## src/rtl/arc4_pkg.sv

```systemverilog
// Shared types and constants for the ARC4 datapath stages.
// Latency: n/a (declarations only).
// Backpressure: n/a.
package arc4_pkg;

    typedef logic [7:0] byte_t;

    typedef enum logic [3:0] {
        ST_IDLE   = 4'd0,
        ST_LEN_RD = 4'd1,
        ST_LEN_WR = 4'd2,
        ST_RD_I   = 4'd3,
        ST_RD_J   = 4'd4,
        ST_WR_I   = 4'd5,
        ST_WR_J   = 4'd6,
        ST_RD_PAD = 4'd7,
        ST_WR_PT  = 4'd8
    } prga_state_t;

    // Length byte lives at address 0 of both message RAMs.
    localparam byte_t LEN_ADDR = 8'd0;

endpackage

```

## src/rtl/prga.sv

```systemverilog
// ARC4 keystream generation + decryption: reads S/ct RAMs, writes plaintext RAM.
// Latency: busy for 2 + 6*L cycles after an accepted start (L = ct[0]).
// Backpressure: en is accepted only while rdy=1; en while busy is ignored.
module prga
    import arc4_pkg::*;
(
    input  logic       clk,
    input  logic       rst_n,
    input  logic       en,
    output logic       rdy,
    output logic [7:0] s_addr,
    input  logic [7:0] s_rddata,
    output logic [7:0] s_wrdata,
    output logic       s_wren,
    output logic [7:0] ct_addr,
    input  logic [7:0] ct_rddata,
    output logic [7:0] pt_addr,
    output logic [7:0] pt_wrdata,
    output logic       pt_wren
);

    prga_state_t state;
    byte_t       k;      // message byte index; also serves as the RC4 i counter
    byte_t       j;
    byte_t       si;
    byte_t       sj;
    byte_t       ctk;
    byte_t       len;

    // S[k] arrives during RD_J, so the new j has to be formed from live read data
    // to address S[j] in the same cycle.
    byte_t j_new;
    byte_t pad_idx;
    assign j_new   = j + s_rddata;
    assign pad_idx = si + sj;

    // FSM and datapath registers; one keystream byte every six cycles.
    always_ff @(posedge clk or negedge rst_n) begin
        if (!rst_n) begin
            state <= ST_IDLE;
            k     <= 8'd0;
            j     <= 8'd0;
            si    <= 8'd0;
            sj    <= 8'd0;
            ctk   <= 8'd0;
            len   <= 8'd0;
        end else begin
            case (state)
                ST_IDLE: begin
                    if (en) state <= ST_LEN_RD;
                end
                ST_LEN_RD: state <= ST_LEN_WR;
                ST_LEN_WR: begin
                    len   <= ct_rddata;
                    j     <= 8'd0;
                    k     <= 8'd1;
                    state <= (ct_rddata == 8'd0) ? ST_IDLE : ST_RD_I;
                end
                ST_RD_I: state <= ST_RD_J;
                ST_RD_J: begin
                    si    <= s_rddata;
                    ctk   <= ct_rddata;
                    j     <= j_new;
                    state <= ST_WR_I;
                end
                ST_WR_I: begin
                    sj    <= s_rddata;
                    state <= ST_WR_J;
                end
                ST_WR_J:   state <= ST_RD_PAD;
                ST_RD_PAD: state <= ST_WR_PT;
                ST_WR_PT: begin
                    if (k == len) begin
                        state <= ST_IDLE;
                    end else begin
                        k     <= k + 8'd1;
                        state <= ST_RD_I;
                    end
                end
                default: state <= ST_IDLE;
            endcase
        end
    end

    // RAM controls decoded from state; idle fields park at zero.
    always_comb begin
        rdy       = 1'b0;
        s_addr    = 8'd0;
        s_wrdata  = 8'd0;
        s_wren    = 1'b0;
        ct_addr   = 8'd0;
        pt_addr   = 8'd0;
        pt_wrdata = 8'd0;
        pt_wren   = 1'b0;
        case (state)
            ST_IDLE: rdy = 1'b1;
            ST_LEN_RD: ct_addr = LEN_ADDR;
            ST_LEN_WR: begin
                pt_addr   = LEN_ADDR;
                pt_wrdata = ct_rddata;
                pt_wren   = 1'b1;
            end
            ST_RD_I: begin
                s_addr  = k;
                ct_addr = k;
            end
            ST_RD_J: s_addr = j_new;
            ST_WR_I: begin
                // S[j] is on the read bus this cycle; write it straight into S[k].
                s_addr   = k;
                s_wrdata = s_rddata;
                s_wren   = 1'b1;
            end
            ST_WR_J: begin
                // When j==k this overwrites the WR_I result with si, as RC4 requires.
                s_addr   = j;
                s_wrdata = si;
                s_wren   = 1'b1;
            end
            ST_RD_PAD: s_addr = pad_idx;
            ST_WR_PT: begin
                pt_addr   = k;
                pt_wrdata = s_rddata ^ ctk;
                pt_wren   = 1'b1;
            end
            default: rdy = 1'b0;
        endcase
    end

endmodule

```

## config.mk

```make
export PLATFORM = asap7
export DESIGN_NAME = prga
export DESIGN_NICKNAME = d
export VERILOG_FILES = /design/src/rtl/arc4_pkg.sv /design/src/rtl/prga.sv
export SDC_FILE = /design/constraint.sdc
export NUM_CORES = 1
export LEC_CHECK = 0
export ABC_CLOCK_PERIOD_IN_PS = 370
export BUFFER_PORTS_ARGS = -buffer_cell BUFx3_ASAP7_75t_R
export CAP_MARGIN = 5
export CORE_ASPECT_RATIO = 1.75
export CORE_UTILIZATION = 40
export CORNER = BC
export CTS_CLUSTER_SIZE = 30
export DETAILED_ROUTE_END_ITERATION = 8
export PLACE_DENSITY = 0.61
export SLEW_MARGIN = 40
export SYNTH_ARGS = -nofsm -noshare
export SYNTH_HDL_FRONTEND = slang
export SYNTH_SLANG_ARGS = --single-unit
```

## constraint.sdc

```tcl
# times in ps, capacitances in fF
create_clock -name clk -period 370 [get_ports clk]
set_input_delay 74 -clock clk [delete_from_list [all_inputs] [get_ports clk]]
set_output_delay 74 -clock clk [all_outputs]
set_load 2 [all_outputs]
```

-- Yosys cells after proc, flatten, opt, wreduce, memory -nomap -nowiden
Index checks and enable logic that the tools add are counted.
- register bits: 52
- latch bits: 0
- RAM bits: 0
- bits in read-only memories: 0
- bits of input ports: 19
- output and inout bits: 43
- memories: 0
- add/subtract/negate cells: 3
- $mul: 0
- div/mod/pow operators: 0
- $lt $le $gt $ge: 0
- equal/unequal tests: 11
- shift operators: 0
- muxes and demuxes: 15
- bitwise gates (word level): 1
- reductions and logical operators: 8
- operators with widths (cell ; count):
    8-bit case mux with 2 select lines ; 4
    4-bit case mux with 9 select lines ; 1
    8-bit case mux with 4 select lines ; 1
    8-bit two-way mux ; 3
    8-bit adder ; 2
    4-bit by 3-bit == test with 1-bit output (second input constant) ; 4
    8-bit by 1-bit adder with 8-bit output (second input constant) ; 1
    4-bit by 2-bit == test with 1-bit output (second input constant) ; 2
    8-bit == test ; 1
    8-bit zero test ; 1
    8-bit XOR ; 1
    2-bit OR reduction ; 3
    4-bit by 1-bit == test with 1-bit output (second input constant) ; 1
    4-bit == test (second input constant) ; 1
    4-bit zero test ; 1
    2-bit two-way mux ; 2
    4-bit two-way mux ; 1
    2-bit inequality test (second input constant) ; 2
    2-bit nonzero test ; 2
    1-bit two-way mux ; 3
    2-bit AND reduction ; 1

-- Depth between registers and ports, before layout
- depth after elaboration: 3
- depth in mapped cells: 10
- mapped depth without buffers: 10

-- Worst setup path after synthesis
Ideal clock, no wire load.
- path kind: input -> output
- from: input port s_rddata[0]
- to: output port s_addr[6]
- arrival time: 248.5 ps
- data required time: 296.0 ps
- slack: 47.5 ps
- stages: 10
- buffers on the path: 0
- cell sequence: INVx1 -> NOR2x1 -> FAx1 -> INVx1 -> MAJx2 -> MAJx2 -> MAJx2 -> AOI21x1 -> XNOR2x2 -> AO21x1
- word-level cells in the longest chain between the ends: 2
- ends and longest elaborated chain (item ; line ; RTL):
    start, declared ; prga.sv:12 ; input logic [7:0] s_rddata,
    8-bit adder ; prga.sv:34 ; assign j_new = j + s_rddata;
    8-bit case mux with 4 select lines ; prga.sv:95 ; case (state)
    end, declared ; prga.sv:11 ; output logic [7:0] s_addr,
No other way between the ends.

-- Final worst setup path
- from: register si[0]
- to: output port s_addr[6]
- word-level cells in the longest chain between the ends: 2
- ends and longest elaborated chain (item ; line ; RTL):
    start, declared ; prga.sv:25 ; byte_t si;
    start signal, assigned ; prga.sv:61 ; si <= s_rddata;
    8-bit adder ; prga.sv:35 ; assign pad_idx = si + sj;
    8-bit case mux with 4 select lines ; prga.sv:95 ;
No other way between the ends.

==> qor.yml <==
run_status:
  status: "complete, no violations"
logic_synthesis:
  synthCells: 386
  synth_cell_types: 34
  yosysWarnings: 1
  yosysSeqAreaShare: 0.3671
  synth_area_per_cell_um2: 0.1391
  yosys-top-cells-area: "DFFASRHQNx1 (37%), XNOR2x2 (9.6%), NOR2x1 (7.8%)"
  yosysTopAreaCell: "DFFASRHQNx1"
  synth_top_area_frac: 0.3671
  ys_ff_latch: 52
  netlist_area_um2: 53.70
sta:
  finalSetupViolations: 0
  rsz0062_at_grt: "true"
  min_period_over_period: 0.9821
  skew_ps: 2.652
  max_freq_mhz: 2752
  maxSlewHeadroom: 0.5666
  period_needed_ps: 363.4
  finalHoldViolCount: 0
  report.final.slew_viol_count: 0
  worst_pin_slew_ps: 138.7
pwr:
  powerDensity_nw_per_um2: 22210
  vdd_drop_max_uv: 4225
  power.total_mw: 1.423
  p_leak_nw: 35.27
global_routing:
  grt_pass1_wl_mm: 1.927
  grt.total_usage: 0.08337
  grt_overflow_total: 0
  grt_max_degree: 53
  grt_pass1_vias: 3648
setup_path:
  start_kind: "register"
  crit_chain: "OR2x2, INVx2, FAx1, MAJx2, MAJx2, MAJx2, MAJx2, XNOR2x2, AO21x1, AO21x1, BUFx3"
  cp.arrival_ps: 289
  r2r_slack_ps: 85
  path_max_fanout: 2
  crit_path_frequent_cell: "MAJx2"
  worstPathBufferInverterCount: 2
  required_ps: 296
  cp_slowest_cell: "DFFASRHQNx1"
  rr_startpoint: "state[1]$_DFFE_PN0P_"
  ff2ff_path_depth: 7
  slowest_delay_ps: 46
  path_class: "register to primary output"
  end_kind: "primary output"
  cp_top_family: "adder cells"
  r2r-end: "k[7]$_DFFE_PN0P_"
clock_tree:
  cts_root_buf: "BUFx4"
  htree_levels: 2
  clock_latency_ps: 44
  cts_inserted_buffers: 5
  cts_max_path_buffers: 2
  cts_tree: "built"
  cts.sinks: 52
  cts.clk_slew.worst_paths_ps: 22
floorplan:
  core_area_um2: 131.5
  ios: 62
  die_area_um2: 186.4
  die_w_um: 10.76
  dieHeight_um: 17.33
  rows: 56
  initial_core_util: 0.4085
route:
  num_vias: 4008
  drtPass1Iterations: 4
  drc: 0
  drt_iter0_markers: 87
  wl_per_cell_um: 2.108
  totalWireLength_mm: 1.267
  postRouteAntennaNets: 0
  via_per_inst: 6.669
finish:
  layout-drive-gt1-share: 0.3538
  syn2layout_area_growth_pct: 19.31
  num_antenna_cells: 0
  fin_nets: 510
  finalInstanceArea_um2: 64.06
placement:
  hpwl_um: 960.4
  gpl.final_weighted_congestion: 0.5377
  portBuffers: 61
  placed_area_um2: 62.96
min_path:
  hold_path_class: "input port to asynchronous set/reset pin"
flow_run:
  max_cap_viol_count: 0
state kept, by name, indices dropped and copies added (netlist names):
| name | cells |
|---|---|
| sj | 8 |
| state | 4 |
| si | 8 |
| k | 8 |
| ctk | 8 |
| j | 8 |
| len | 8 |
worst reg2reg max path: stages, from the launching register on:
cell         delay, ps
DFFASRHQNx1         53
INVx2               26
OR3x1               56
AO21x2              39
AO21x2              24
OR5x1               35
XOR2x2              26
AND2x4              13
cell type report:
class                      instances  area (um^2)
fill                             757        67.39
multi-input combinational        272        30.17
sequential                        52        19.71
timing repair buffer              76        6.648
tap                              112        3.266
tie                               52        2.274
inverter                          30        1.341
clock buffer                       5       0.5103
clock inverter                     2       0.1458
power by group:
| part | switching [mW] | internal (mW) | total, mW |
|---|---|---|---|
| logic | 0.395 | 0.486 | 0.881 |
| registers | 0.120 | 0.316 | 0.436 |
| clock network | 0.0701 | 0.0358 | 0.106 |
| total | 0.585 | 0.838 | 1.42 |
worst max-delay path by stage:
stage | startpoint | endpoint | slack [ps] | cells past startpoint
floorplan | s_rddata[0] | s_addr[6] | 48 | 10
global placement | s_rddata[0] | s_addr[6] | 18 | 12
detailed placement | s_rddata[0] | s_addr[6] | 18 | 12
CTS | si[0]$_DFFE_PN0P_ | s_addr[6] | 0.9 | 11
global route | si[0]$_DFFE_PN0P_ | s_addr[6] | -1 | 11
finish | si[0]$_DFFE_PN0P_ | s_addr[6] | 7 | 11
what timing repair did:
item / CTS / global route
gates resized for setup: 1 / 0
pin swaps: 3 / 3
endpoints found under the hold margin: 0 / 0
setup buffers: 4 / 1
setup endpoints to repair: 1 / 1
hold buffers: 0 / 0
cell families (layout without fill, tap and decap cells):
family	Yosys count	count (layout)	share of synthesized area
AO/OA/AOI/OAI	95	95	0.1969
XOR/XNOR	43	43	0.1284
adder cells (fa/ha/maj)	12	12	0.03204
buffers and inverters	61	113	0.07032
flip-flops	52	52	0.3671
other	1	52	0.0008146
AND/OR/NAND/NOR	122	122	0.2045
Yosys cell counts:
library cell and count:
OA21x2 3, AOI21x1 4, OR4x1 4, NOR2x1 48, BUFx4f 1, AO32x1 7, AOI211x1 1, INVx2 1
BUFx2 28, DFFASRHQNx1 52, AND4x1 7, AO221x1 5, AND3x1 16, OAI22x1 6, OR5x1 3, AO31x2 1
OA211x2 3, OA222x2 4, MAJx2 10, OR2x2 8, OR3x1 12, INVx1 29, AO22x1 8, BUFx6f 2
TIEHIx1 1, XOR2x2 11, AO21x2 2, AND2x2 13, NAND2x1 10, FAx1 2, OAI21x1 7, AND2x4 1
XNOR2x2 32, AO21x1 44
layout by cell type, fill, tap and decap left out, drive strengths merged:
cell type / count
AND2: 14
AND3: 16
AND4: 7
AO21: 46
AO22: 8
AO221: 5
AO31: 1
AO32: 7
AOI21: 4
AOI211: 1
BUF: 81
DFFASRHQN: 52
FA: 2
INV: 32
MAJ: 10
NAND2: 10
NOR2: 48
OA21: 3
OA211: 3
OA222: 4
OAI21: 7
OAI22: 6
OR2: 8
OR3: 12
OR4: 4
OR5: 3
TIEHI: 52
XNOR2: 32
XOR2: 11
per-layer routing:
metal,GRT usage,vias up,wire length [um]
M3,0.1903,229,713
M7,0,-,0
M2,0.1706,2276,420
M1,-,1463,-
M6,0,0,0
M5,0.02319,0,41
M4,0.01755,40,92
stage by stage:
step / TNS (ps) / std cells / hold WS [ps] / utilization / setup WS (ps)
global route: -1.120 / 601 / 39.34 / 0.4874 / -1.120
global placement: 0 / 589 / 46.04 / 0.4789 / 18.45
CTS: 0 / 600 / 40.13 / 0.4867 / 0.9397
floorplan: 0 / 437 / 44.00 / - / 47.53
finish: 0 / 601 / 36.78 / 0.4874 / 6.617
detailed placement: 0 / 589 / 47.10 / 0.4789 / 17.64
Power figures use the tool's default switching activity.
